$ cat src/rtl/u_dly_code_ctrl_pkg.sv
// Shared definitions for the delay-code loop controller: FSM state encodings
// and step-direction encodings.
package u_dly_code_ctrl_pkg;

    typedef logic [1:0] state_t;

    localparam state_t StIdle   = 2'd0;
    localparam state_t StSettle = 2'd1;
    localparam state_t StTrack  = 2'd2;

    localparam logic DirDn = 1'b0;
    localparam logic DirUp = 1'b1;

endpackage

$ cat src/rtl/u_dly_code_ctrl_filt.sv
// Signed up/down accumulator for phase-detector samples. The step pulses are
// decoded from the current accumulator value and the present sample, so the
// code register in the parent can move on the same edge that consumes the
// threshold-reaching sample.
module u_dly_code_ctrl_filt #(
    parameter int unsigned FILT_TH = 4
) (
    input  logic clk_i,
    input  logic rst_ni,
    input  logic en_i,
    input  logic clr_i,
    input  logic up_i,
    input  logic dn_i,
    output logic step_up_o,
    output logic step_dn_o
);

    localparam int unsigned AW = $clog2(FILT_TH + 1) + 1;

    localparam logic signed [AW-1:0] AccHi = AW'(FILT_TH - 1);
    localparam logic signed [AW-1:0] AccLo = -AccHi;
    localparam logic signed [AW-1:0] One   = 1;

    logic signed [AW-1:0] acc_q, acc_d;
    logic inc, dec;

    // Both or neither PD input asserted carries no information.
    assign inc = up_i & ~dn_i;
    assign dec = dn_i & ~up_i;

    // Threshold is reached when the stored value is one short and the sample agrees.
    always_comb begin
        step_up_o = en_i & ~clr_i & inc & (acc_q == AccHi);
        step_dn_o = en_i & ~clr_i & dec & (acc_q == AccLo);
    end

    // Accumulate while enabled; a step or an external clear empties it.
    always_comb begin
        acc_d = acc_q;
        if (clr_i || step_up_o || step_dn_o) begin
            acc_d = '0;
        end else if (en_i && inc) begin
            acc_d = acc_q + One;
        end else if (en_i && dec) begin
            acc_d = acc_q - One;
        end
    end

    // Accumulator register.
    always_ff @(posedge clk_i or negedge rst_ni) begin
        if (!rst_ni) begin
            acc_q <= '0;
        end else begin
            acc_q <= acc_d;
        end
    end

endmodule

$ cat src/rtl/u_dly_code_ctrl.sv
// Delay-code loop controller: filters lead/lag samples, steps a saturating
// code, drives the fine-cell thermometer selects and reports lock/saturation.
module u_dly_code_ctrl
    import u_dly_code_ctrl_pkg::*;
#(
    parameter int unsigned N_FINE     = 16,
    parameter int unsigned INIT_CODE  = 8,
    parameter int unsigned FILT_TH    = 4,
    parameter int unsigned SETTLE_CYC = 8,
    parameter int unsigned LOCK_REV   = 4,
    localparam int unsigned CW        = $clog2(N_FINE + 1)
) (
    input  logic              i_clk,
    input  logic              i_rstn,
    input  logic              i_en,
    input  logic              i_init,
    input  logic              i_pd_up,
    input  logic              i_pd_dn,
    output logic [N_FINE-1:0] o_sel,
    output logic [CW-1:0]     o_code,
    output logic              o_lock,
    output logic              o_sat
);

    localparam int unsigned SW = $clog2(SETTLE_CYC + 1);
    localparam int unsigned RW = $clog2(LOCK_REV + 1);

    localparam logic [CW-1:0] CodeInit = CW'(INIT_CODE);
    localparam logic [CW-1:0] CodeMax  = CW'(N_FINE);
    localparam logic [CW-1:0] CodeOne  = CW'(1);
    localparam logic [SW-1:0] SettleLast = SW'(SETTLE_CYC - 1);
    localparam logic [RW-1:0] RevMax   = RW'(LOCK_REV);

    function automatic logic [N_FINE-1:0] thermo(input logic [CW-1:0] c);
        logic [N_FINE-1:0] t;
        for (int k = 0; k < N_FINE; k++) begin
            t[k] = (int'(c) > k);
        end
        return t;
    endfunction

    state_t            state_q, state_d;
    logic [SW-1:0]     settle_q, settle_d;
    logic [CW-1:0]     code_q, code_d;
    logic [N_FINE-1:0] sel_q, sel_d;
    logic [RW-1:0]     rev_q, rev_d;
    logic              last_vld_q, last_vld_d;
    logic              last_dir_q, last_dir_d;
    logic              sat_q, sat_d;
    logic              sat_dir_q, sat_dir_d;

    logic step_up, step_dn;
    logic filt_en, filt_clr;
    logic real_up, real_dn, real_step, step_dir;
    logic sat_up, sat_dn;

    assign filt_en  = (state_q == StTrack) & i_en;
    assign filt_clr = i_init | ~i_en;

    u_dly_code_ctrl_filt #(
        .FILT_TH (FILT_TH)
    ) u_filt (
        .clk_i     (i_clk),
        .rst_ni    (i_rstn),
        .en_i      (filt_en),
        .clr_i     (filt_clr),
        .up_i      (i_pd_up),
        .dn_i      (i_pd_dn),
        .step_up_o (step_up),
        .step_dn_o (step_dn)
    );

    // Split filter steps into real code moves and rail hits.
    always_comb begin
        real_up   = step_up & (code_q != CodeMax);
        real_dn   = step_dn & (code_q != '0);
        sat_up    = step_up & (code_q == CodeMax);
        sat_dn    = step_dn & (code_q == '0);
        real_step = real_up | real_dn;
        step_dir  = real_up ? DirUp : DirDn;
    end

    // Next-state for FSM, code, lock and saturation; i_init outranks everything.
    always_comb begin
        state_d    = state_q;
        settle_d   = settle_q;
        code_d     = code_q;
        rev_d      = rev_q;
        last_vld_d = last_vld_q;
        last_dir_d = last_dir_q;
        sat_d      = sat_q;
        sat_dir_d  = sat_dir_q;

        if (i_init) begin
            code_d     = CodeInit;
            rev_d      = '0;
            sat_d      = 1'b0;
            last_vld_d = 1'b0;
            settle_d   = '0;
            state_d    = i_en ? StSettle : StIdle;
        end else if (!i_en) begin
            state_d  = StIdle;
            settle_d = '0;
            rev_d    = '0;
        end else begin
            unique case (state_q)
                StIdle: begin
                    state_d  = StSettle;
                    settle_d = '0;
                end
                StSettle: begin
                    if (settle_q == SettleLast) begin
                        state_d  = StTrack;
                        settle_d = '0;
                    end else begin
                        settle_d = settle_q + SW'(1);
                    end
                end
                StTrack: begin
                    if (real_step) begin
                        code_d   = real_up ? code_q + CodeOne : code_q - CodeOne;
                        state_d  = StSettle;
                        settle_d = '0;
                        if (last_vld_q && (last_dir_q != step_dir)) begin
                            rev_d = (rev_q == RevMax) ? rev_q : rev_q + RW'(1);
                        end else begin
                            rev_d = '0;
                        end
                        last_vld_d = 1'b1;
                        last_dir_d = step_dir;
                        if (sat_q && (sat_dir_q != step_dir)) begin
                            sat_d = 1'b0;
                        end
                    end else if (sat_up || sat_dn) begin
                        // Rail hit: code held, loop keeps tracking without settling.
                        sat_d     = 1'b1;
                        sat_dir_d = sat_up ? DirUp : DirDn;
                    end
                end
                default: begin
                    state_d  = StIdle;
                    settle_d = '0;
                end
            endcase
        end

        sel_d = thermo(code_d);
    end

    // Loop state registers; selects are registered alongside the code.
    always_ff @(posedge i_clk or negedge i_rstn) begin
        if (!i_rstn) begin
            state_q    <= StIdle;
            settle_q   <= '0;
            code_q     <= CodeInit;
            sel_q      <= thermo(CodeInit);
            rev_q      <= '0;
            last_vld_q <= 1'b0;
            last_dir_q <= DirDn;
            sat_q      <= 1'b0;
            sat_dir_q  <= DirDn;
        end else begin
            state_q    <= state_d;
            settle_q   <= settle_d;
            code_q     <= code_d;
            sel_q      <= sel_d;
            rev_q      <= rev_d;
            last_vld_q <= last_vld_d;
            last_dir_q <= last_dir_d;
            sat_q      <= sat_d;
            sat_dir_q  <= sat_dir_d;
        end
    end

    assign o_code = code_q;
    assign o_sel  = sel_q;
    assign o_lock = (rev_q == RevMax);
    assign o_sat  = sat_q;

endmodule

$ cat config.mk
export PLATFORM = ihp-sg13g2
export DESIGN_NAME = u_dly_code_ctrl
export DESIGN_NICKNAME = d
export VERILOG_FILES = /design/src/rtl/u_dly_code_ctrl_pkg.sv /design/src/rtl/u_dly_code_ctrl_filt.sv /design/src/rtl/u_dly_code_ctrl.sv
export SDC_FILE = /design/constraint.sdc
export NUM_CORES = 1
export LEC_CHECK = 0
export BUFFER_PORTS_ARGS = -buffer_cell sg13g2_buf_2
export CAP_MARGIN = 25
export CORE_ASPECT_RATIO = 1.75
export CORE_UTILIZATION = 50
export DETAILED_ROUTE_END_ITERATION = 8
export HOLD_SLACK_MARGIN = 0.12
export PLACE_DENSITY = 0.71
export SLEW_MARGIN = 20
export SYNTH_ARGS = -nofsm -noshare
export SYNTH_HDL_FRONTEND = slang
export SYNTH_SLANG_ARGS = --single-unit
export TNS_END_PERCENT = 5
$ cat constraint.sdc
create_clock -name i_clk -period 1.7 [get_ports i_clk]
set_clock_uncertainty 0.1 [all_clocks]
set_input_delay 0.085 -clock i_clk [delete_from_list [all_inputs] [get_ports i_clk]]
set_output_delay 0.085 -clock i_clk [all_outputs]
set_load 0.005 [all_outputs]
==> results of run 1 <==
[through the flow]
stage               cell area [sq um]  hold slack, ns  std cells  utilization
global route                     4752          0.1532        340       0.5908
floorplan                        4175         0.06440        273            -
global placement                 4523          0.1629        325       0.5624
finish                           4752          0.1612        340       0.5908
CTS                              4719          0.1465        340       0.5867
detailed placement               4523          0.1651        325       0.5624
[cells in the final DEF, fill, tap and decap left out, types with 2 or more instances in the layout]
cell,netlist,final
a21o_1,5,5
a21oi_1,20,20
a221oi_1,8,8
a22oi_1,6,6
and2_1,9,8
and3_1,3,3
and4_1,4,4
buf_1,4,36
buf_2,7,32
buf_4,1,9
dfrbpq_1,37,36
dlygate4sd3_1,0,3
inv_1,23,26
inv_4,1,2
mux2_1,4,4
nand2_1,17,17
nand2_2,3,3
nand2b_1,5,4
nand2b_2,1,2
nand3_1,14,14
nand3b_1,3,3
nand4_1,15,15
nor2_1,18,17
nor2_2,1,2
nor2b_1,3,2
nor2b_2,1,2
nor3_1,5,5
nor4_1,7,6
nor4_2,4,5
o21ai_1,24,24
or2_1,4,4
or4_1,4,4
xnor2_1,2,2
[power by group through the flow]
stage	Sequential [W]	Clock (W)	Combinational, W
after global placement	0.00120	0	0.0000551
after floorplan	0.00120	0	0.0000294
after global routing	0.00118	0.000446	0.0000685
after CTS	0.00118	0.000410	0.0000603
after detailed placement	0.00120	0	0.0000557
final	0.00118	0.000395	0.0000609
[repair_timing]
| action | CTS | global route |
|---|---|---|
| hold buffers | 3 | 0 |
| setup buffers | 0 | 0 |
| setup endpoints to repair | 0 | 17 |
| resized for setup | 0 | 8 |
| hold endpoints to repair | 9 | 0 |
[state kept, by name (all words and copies together) (netlist names)]
| name | flops |
|---|---|
| last_dir_q | 1 |
| last_vld_q | 1 |
| o_code | 5 |
| o_sat | 1 |
| o_sel | 15 |
| rev_q | 3 |
| sat_dir_q | 1 |
| settle_q | 4 |
| state_q | 2 |
| u_filt.acc_q | 4 |
[worst paths after layout]
kind,end,slack [ns],cells past startpoint
setup / recovery,o_sel[2],0.04,6
hold / removal,u_filt.acc_q[0],0.16,5
setup reg to reg,o_sel[2],0.04,6
hold reg to reg,settle_q[3],0.17,2
max in group asynchronous,rev_q[2],0.66,4
min in group asynchronous,settle_q[2],0.35,2
[cell type report]
class	count	area, sq um
Multi-Input combinational cell	194	2036
Fill cell	467	3291
Timing Repair Buffer	71	600.6
Inverter	26	154.2
Clock inverter	3	16.33
Clock buffer	9	130.6
Sequential cell	37	1814
[cells by family after synthesis]
kind of cell,Yosys count
mux,4
simple gates,123
buf+inv,42
flops,37
compound gates,64
xor+xnor,3
[routing by layer]
metal / vias up / track usage
Metal1: 1149 / -
Metal2: 950 / 0.2312
Metal3: 143 / 0.09023
Metal4: 0 / 0.007537
Metal5: - / 0
[critical path, stage by stage (launching register included)]
cell and delay (ns):
dfrbpq_1 0.20, nand2_2 0.08, nor4_2 0.28, a21oi_1 0.20
or4_1 0.25, and3_1 0.17, nor4_1 0.22
==> impl_metrics.ini, run 1 <==
[synthesis]
synth_compound_area_frac = 0.1577
synth_cell_type_count = 38
yosysMostFrequentCell = dfrbpq_1
yosysWarnings = 1
synth_xor_xnor_area_share = 0.01043
syn_inst = 273
synthTopCellsByCount = 37 x dfrbpq_1, 24 x o21ai_1, 23 x inv_1
ys_top_cells_by_area = dfrbpq_1 43%, o21ai_1 5.2%, a21oi_1 4.3%, nand4_1 3.9%, nor2_1 3.1%
synth.ff_latch_count = 37
syn_nets = 279
synth_area_sq_um = 4175
yosysTopAreaCellShare = 0.4342
yosys.area_share.simple = 0.2960
syn_area_per_cell_sq_um = 15.29
ys_seq_area_frac = 0.4342
yosysTopAreaCell = dfrbpq_1
synth_comb_area_leader = simple AND/OR/NAND/NOR gates
ys.flop_type = dfrbpq_1
synth_mux_area_frac = 0.01738

[floorplanning]
core_area_sq_um = 8043
fp-row-count = 31
fp.dieH_microns = 155.9
die-width_microns = 104.1
tap-cell-count = 0
initial_core_util = 0.5191
die-area_sq_um = 16220
io_pins = 29

[critical_path]
worstPathRequired_ns = 1.67
critPathMaxFanout = 8
crit_path_start = u_filt.acc_q[0]
crit_arrival_ns = 1.63
endpoint_kind = flop
cp-start-kind = flop
r2r_start = u_filt.acc_q[0]
path_class = flop to flop

[routing]
wl_metal2_microns = 4691
drt_drc_violations_left = 0
routedWlPerCell_microns = 24.96
wl_metal4_microns = 971
routed.top_layer = Metal4
vias = 2242
ant_nets = 0
first_pass_iters = 5
drtIter0Drc = 237
vias_per_cell = 6.594
wl_metal3_microns = 2825
wirelength_microns = 8488

[cells_and_area]
nets = 345
area_growth_pct = 13.82
drive_gt1_frac = 0.1824
antenna_cells = 0

[worst_hold_path]
worstHoldStart = i_pd_up
hp-class = primary input to flop

[global_routing]
grt.total_usage = 0.07727
grt_antenna_before_repair = 0
grt_overflow_total = 0
grt_pass1_vias = 2069
grt_max_degree = 9
grt_pass1_wl_microns = 13480

[run_status]
outcome = completed

[timing]
finalHoldViolations = 0
drv_fanout = 0
final.setup.worst_slack_ns = 0.03696
tns_ns = 0
fmax_mhz = 601.3
period_share = 0.9783
slew_viol_final = 0
rsz0062_at_grt = true
setup_viol = 0
slew_headroom = 0.8671
fin_crit_ns = 1.663
worst_pin_slew_ns = 0.3332

[cts]
htreeDepth = 3
cts_tree = done
clockBufferDepth = 2
cts.sinks = 37
numCtsBuffers = 9
clk_pin_slew_ns = 0.04
cts-root-buf = buf_4
insertion_delay_ns = 0.23

[power]
leakage_nw = 222.0
swShare = 0.1454
irDropWorstVdd_v = 0.003866
share_comb_of_total_power = 0.037
seqPwrFrac = 0.722
power.density_nw_per_um2 = 345.1
p_int_w = 0.001401
p_switching_w = 0.0002384
power_w = 0.001640
pwr-share-clk = 0.241

[place]
hpwlAfterDp_microns = 6692
pre_cts_slack_ns = 0.05859
place.gp.congestion = 0.4828
io_buffers = 28

[run]
cap_violations = 0
Note: power is estimated with default switching activity, not from simulation.
==> run 2, diff against run 1 <==
--- a/config.mk
+++ b/config.mk
@@ -8,6 +8,7 @@
 export BUFFER_PORTS_ARGS = -buffer_cell sg13g2_buf_2
 export CAP_MARGIN = 25
 export CORE_ASPECT_RATIO = 1.75
+export CORE_MARGIN = 17
 export CORE_UTILIZATION = 50
 export DETAILED_ROUTE_END_ITERATION = 8
 export HOLD_SLACK_MARGIN = 0.12
==> run 2 against run 1 <==
Total power decreased by 0.15%. Fmax decreased by 1.0%. Sequential power about the same. Sequential share of layout area decreased by 0.56 points. Combinational power increased by 1%. Worst hold slack got worse by 0.0011 ns. Wire length increased by 0.72%. Critical path type is now primary input to flop.
==> impl_metrics.ini, run 2 (same netlist as run 1, synthesis figures left out) <==
[cells_and_area]
regArea_sq_um = 1813
nets = 355
final_common_cell = buf_1
fill_cells = 470
final_cell_mix = 45 x buf_1, 37 x dfrbpq_1, 30 x buf_2
stdcell_count = 350
multi_input_area_sq_um = 2016
largest_reg_flops = 15
final_cell_area_sq_um = 4817
area_growth_pct = 15.38
drive_gt1_frac = 0.1686
antenna_cells = 0

[routing]
wl_metal4_microns = 1023
wirelength_microns = 8549
vias_per_cell = 6.643
first_pass_iters = 4
drt_drc_violations_left = 0
routedWlPerCell_microns = 24.43
wl_metal2_microns = 4663
vias = 2325
ant_nets = 0
drtIter0Drc = 191
wl_metal3_microns = 2861

[power]
irDropWorstVdd_v = 0.002337
power.density_nw_per_um2 = 340.0
leakage_nw = 218.0

[timing]
finalHoldViolations = 0
slew_viol_final = 0
period_share = 0.9881
fin_crit_ns = 1.680
slew_headroom = 0.8606
fin_hold_ws_ns = 0.1602
fmax_mhz = 595.3
drv_fanout = 0
setup_viol = 0
worst_pin_slew_ns = 0.3496
rsz0062_at_grt = true

[critical_path]
endpoint_kind = flop
crit_slowest_cell = dlygate4sd3_1
cp-start-kind = primary input
slowest_delay_ns = 0.36
critPathMaxFanout = 7
path_cells = dlygate4sd3_1 -> buf_2 -> nand2b_1 -> nor4_2 -> buf_1 -> a21oi_1 -> mux2_1 -> nand2_2 -> inv_2 -> buf_1 -> nor4_1
path_class = primary input to flop
worstPathRequired_ns = 1.68
r2r_setup_slack_ns = 0.09
crit_top_cell = buf_1
crit_arrival_ns = 1.66

[global_routing]
grt.total_usage = 0.07768
grt_max_degree = 9
grt_pass1_vias = 2082
grt_overflow_total = 0
grt_antenna_before_repair = 0
grt_pass1_wl_microns = 13410

[cts]
cts.sinks = 37
clk_pin_slew_ns = 0.04
cts_tree = done
htreeDepth = 3
cts-root-buf = buf_4
numCtsBuffers = 9
insertion_delay_ns = 0.23
clockBufferDepth = 2

[place]
placed_cell_area_sq_um = 4569
hpwlAfterDp_microns = 6751
place.gp.congestion = 0.4587
io_buffers = 28
placed_cells = 331

[floorplanning]
core_area_sq_um = 8043
die-width_microns = 103.1
fp.dieH_microns = 154.9
io_pins = 29
initial_core_util = 0.5191
tap-cell-count = 0
fp-row-count = 31
die-area_sq_um = 15960

[run]
cap_violations = 0

[worst_hold_path]
hp-class = primary input to flop

[run_status]
outcome = completed
==> run 2: cell types whose count changed in the layout (fill, tap and decap cells not counted), sizes merged <==
cell and change:
buf +10
==> run 2: metal layers <==
metal   vias up  global-route usage  share of wire
Metal5        -                   0              0
Metal4        0             0.01624           0.12
Metal3      123             0.09031           0.33
Metal2     1037              0.2252           0.55
Metal1     1165                   -              -
==> run 2: path summary, 6_finish.rpt <==
kind / startpoint / to / cells past startpoint
setup / recovery: i_init / o_sel[2] / 11
max in group asynchronous: i_rstn / rev_q[0] / 4
min in group asynchronous: i_rstn / state_q[1] / 2
hold reg to reg: settle_q[3] / settle_q[3] / 2
hold / removal: i_pd_up / u_filt.acc_q[0] / 5
setup reg to reg: u_filt.acc_q[2] / o_sel[2] / 9
==> run 2: timing repair <==
action                                  CTS  global route
hold buffers                              3             0
setup buffers                             0             4
hold endpoints to repair                  7             0
gates resized for setup                   0             4
endpoints found under the setup margin    0            18
==> run 2: power breakdown <==
group	switching (W)	internal [W]
logic	0.0000383	0.0000233
clock network	0.000195	0.000199
registers	0.00000366	0.00118
total	0.000237	0.00140
==> run 2: stage by stage <==
| stage | setup TNS, ns | power [W] | util | setup slack, ns |
|---|---|---|---|---|
| global placement | 0 | 0.001252 | 0.5680 | 0.06936 |
| CTS | 0 | 0.001649 | 0.5924 | 0.02026 |
| finish | 0 | 0.001638 | 0.5989 | 0.02017 |
| floorplan | 0 | 0.001226 | - | 0.1397 |
| detailed placement | 0 | 0.001253 | 0.5680 | 0.08744 |
| global route | -0.2253 | 0.001692 | 0.5989 | -0.04042 |
==> run 2: layout make-up <==
class | instances | share of cell area
Multi-Input combinational cell | 194 | 0.4185
Sequential cell | 37 | 0.3763
Timing Repair Buffer | 81 | 0.1435
Inverter | 26 | 0.03126
Clock buffer | 9 | 0.02712
Clock inverter | 3 | 0.003390
==> run 2: critical path: cells and delay by family <==
kind | cells | cell delay (ns)
muxes | 1 | 0.15
buffers and inverters | 5 | 0.80
and+or+nand+nor | 4 | 0.57
AOI/OAI and AO/OA | 1 | 0.07
==> run 3, diff against run 2 <==
--- a/config.mk
+++ b/config.mk
@@ -5,6 +5,7 @@
 export SDC_FILE = /design/constraint.sdc
 export NUM_CORES = 1
 export LEC_CHECK = 0
+export ABC_AREA = 1
 export BUFFER_PORTS_ARGS = -buffer_cell sg13g2_buf_2
 export CAP_MARGIN = 25
 export CORE_ASPECT_RATIO = 1.75
@@ -12,7 +13,7 @@
 export CORE_UTILIZATION = 50
 export DETAILED_ROUTE_END_ITERATION = 8
 export HOLD_SLACK_MARGIN = 0.12
-export PLACE_DENSITY = 0.71
+export PLACE_DENSITY = 0.73
 export SLEW_MARGIN = 20
 export SYNTH_ARGS = -nofsm -noshare
 export SYNTH_HDL_FRONTEND = slang
==> run 3 against run 2 <==
Die area shrank 14%. Combinational power increased by 75%. Register-to-register slack lost 0.09 ns. Setup slack got worse by 0.017 ns. Sequential power increased by 3%. Global-route usage fell by 1.0 points.
==> impl_metrics.ini, run 3 <==
[run_status]
outcome = completed

[power]
power_w = 0.001727
power.density_nw_per_um2 = 413.4
irDropWorstVdd_v = 0.003426
leakage_nw = 167.0

[timing]
setup_viol = 0
drv_fanout = 0
fin_crit_ns = 1.697
slew_headroom = 0.9031
fmax_mhz = 589.2
period_share = 0.9983
slew_viol_final = 0
worst_pin_slew_ns = 0.2429
finalHoldViolations = 0
rsz0062_at_grt = true

[synthesis]
synth.ff_latch_count = 37
syn_area_per_cell_sq_um = 14.86
ys.flop_type = dfrbpq_1
ys_seq_area_frac = 0.5328
synth_area_sq_um = 3402
synthTopCellsByCount = 40 x inv_1, 37 x dfrbpq_1, 35 x nand2_1
yosysWarnings = 1
yosysTopAreaCellShare = 0.5328
ys_top_cells_by_area = dfrbpq_1 53%, nand2_1 7.5%, inv_1 6.4%, nor2_1 4.9%, nand3_1 4.0%
synth_cell_type_count = 26
syn_nets = 235
yosysMostFrequentCell = inv_1
yosysTopAreaCell = dfrbpq_1
syn_inst = 229

[cts]
cts.sinks = 37
clk_pin_slew_ns = 0.04
cts-root-buf = buf_4
htreeDepth = 3
numCtsBuffers = 9
clockBufferDepth = 2
cts_tree = done
insertion_delay_ns = 0.22

[global_routing]
use_metal2 = 0.2104
grt_pass1_wl_microns = 9698
grt_overflow_total = 0
top_usage_layer = Metal2
use_metal4 = 0.001107
use_metal3 = 0.07884
grt.total_usage = 0.06757
grt_antenna_before_repair = 0
grt_pass1_vias = 1561
grt_max_degree = 9

[critical_path]
critPathMaxFanout = 6
path_class = flop to flop
worstPathRequired_ns = 1.70
crit_arrival_ns = 1.70
reg2reg_to = o_sel[12]
r2r_setup_slack_ns = 0.003
r2r_start = state_q[0]
reg2reg_depth = 15
cp-start-kind = flop
endpoint_kind = flop

[place]
io_buffers = 28
place.gp.congestion = 0.4728
hpwlAfterDp_microns = 4699
placed_cell_area_sq_um = 3781

[worst_hold_path]
whs_path_depth = 4
worstHoldStart = i_pd_up
hold_end = u_filt.acc_q[0]
hp-class = primary input to flop

[floorplanning]
tap-cell-count = 0
fp-row-count = 28
fp.dieH_microns = 143.1
die-area_sq_um = 13790
io_pins = 29
initial_core_util = 0.5191
die-width_microns = 96.36
core_area_sq_um = 6554

[cells_and_area]
nets = 312
final_cell_area_sq_um = 4179
final_common_cell = inv_1
drive_gt1_frac = 0.2508
area_growth_pct = 22.83
final_cell_mix = 40 x inv_1, 34 x dfrbpq_1, 32 x buf_2
antenna_cells = 0
largest_reg_flops = 15

[routing]
first_pass_iters = 4
wirelength_microns = 6151
routedWlPerCell_microns = 20.04
drtIter0Drc = 92
vias = 1631
ant_nets = 0
vias_per_cell = 5.313
drt_drc_violations_left = 0

[run]
cap_violations = 0
## run 3: cell count changes after synthesis, sizes merged, moves of 6 or more
cell    change
a221oi      -8
a22oi       -6
and2        -8
buf        -13
inv        +20
nand2      +21
nand4      -14
nor2        +7
nor4       -11
o21ai       -9
## run 3: worst max path at each step
stage	start	endpoint	slack (ns)	cells after the start
after floorplan	state_q[0]	o_sel[1]	0.07	18
after global placement	state_q[0]	o_sel[4]	0.04	14
after detailed placement	state_q[0]	o_sel[12]	-0.04	15
after CTS	state_q[0]	o_sel[1]	-0.02	16
after global routing	state_q[1]	o_sel[2]	-0.15	18
final	state_q[0]	o_sel[12]	0.003	15
## run 3: cell type report
type                    instances  area [sq um]
fillers                       355          2375
flip-flops and latches         37          1818
multi-input cells             143          1328
repair buffers                 69         611.5
inverters                      46         274.0
clock buffers                   9         130.6
clock inverters                 3         16.33
## run 3: where the power goes
group / switching (W) / total [W] / internal, W
sequential: 0.0000120 / 0.00122 / 0.00121
combinational: 0.0000622 / 0.000108 / 0.0000457
clock: 0.000200 / 0.000400 / 0.000199
## run 3: logic make-up (layout without fill, tap and decap cells)
family | count (synthesis) | count (layout) | share of synthesized area
XOR/XNOR | 6 | 6 | 0.02560
buffers and inverters | 49 | 127 | 0.08960
AND/OR/NAND/NOR | 102 | 102 | 0.2496
multiplexers | 1 | 1 | 0.005333
AO/OA/AOI/OAI | 34 | 34 | 0.09707
flip-flops | 37 | 37 | 0.5328
## run 3: routing by layer
| metal | wire length, microns | vias to the layer above |
|---|---|---|
| Metal5 | 0 | - |
| Metal4 | 226 | 0 |
| Metal3 | 2017 | 32 |
| Metal2 | 3906 | 697 |
| Metal1 | - | 902 |
## run 3: critical path, stage by stage (launching register included)
cell      delay (ns)
dfrbpq_2        0.20
inv_4           0.03
nor2b_2         0.12
nand2_2         0.07
nor2_2          0.08
buf_2           0.10
nand3_1         0.12
a21oi_2         0.15
nand2b_1        0.11
nand2_1         0.06
nand2_1         0.04
nand3_1         0.09
buf_4           0.11
nand2_2         0.06
nand2_2         0.08
a21oi_2         0.07
## run 3: per-stage QoR
step	TNS [ns]	utilization	cells	hold slack, ns	setup WS, ns
2_1_floorplan	0	-	229	0.08201	0.07434
3_3_place_gp	0	0.5770	276	0.1670	0.04350
3_5_place_dp	-0.09619	0.5770	276	0.1691	-0.03948
4_1_cts	-0.02005	0.6160	294	0.1308	-0.01654
5_1_grt	-1.880	0.6376	307	0.1542	-0.1529
6_report	0	0.6376	307	0.1307	0.002810
## run 3: what timing repair did
item                                    CTS  global route
endpoints found under the setup margin   13            18
hold endpoints to repair                 12             0
gates resized for setup                   3            17
hold buffers                              5             0
pin swaps                                 0            11
setup buffers                             1            13
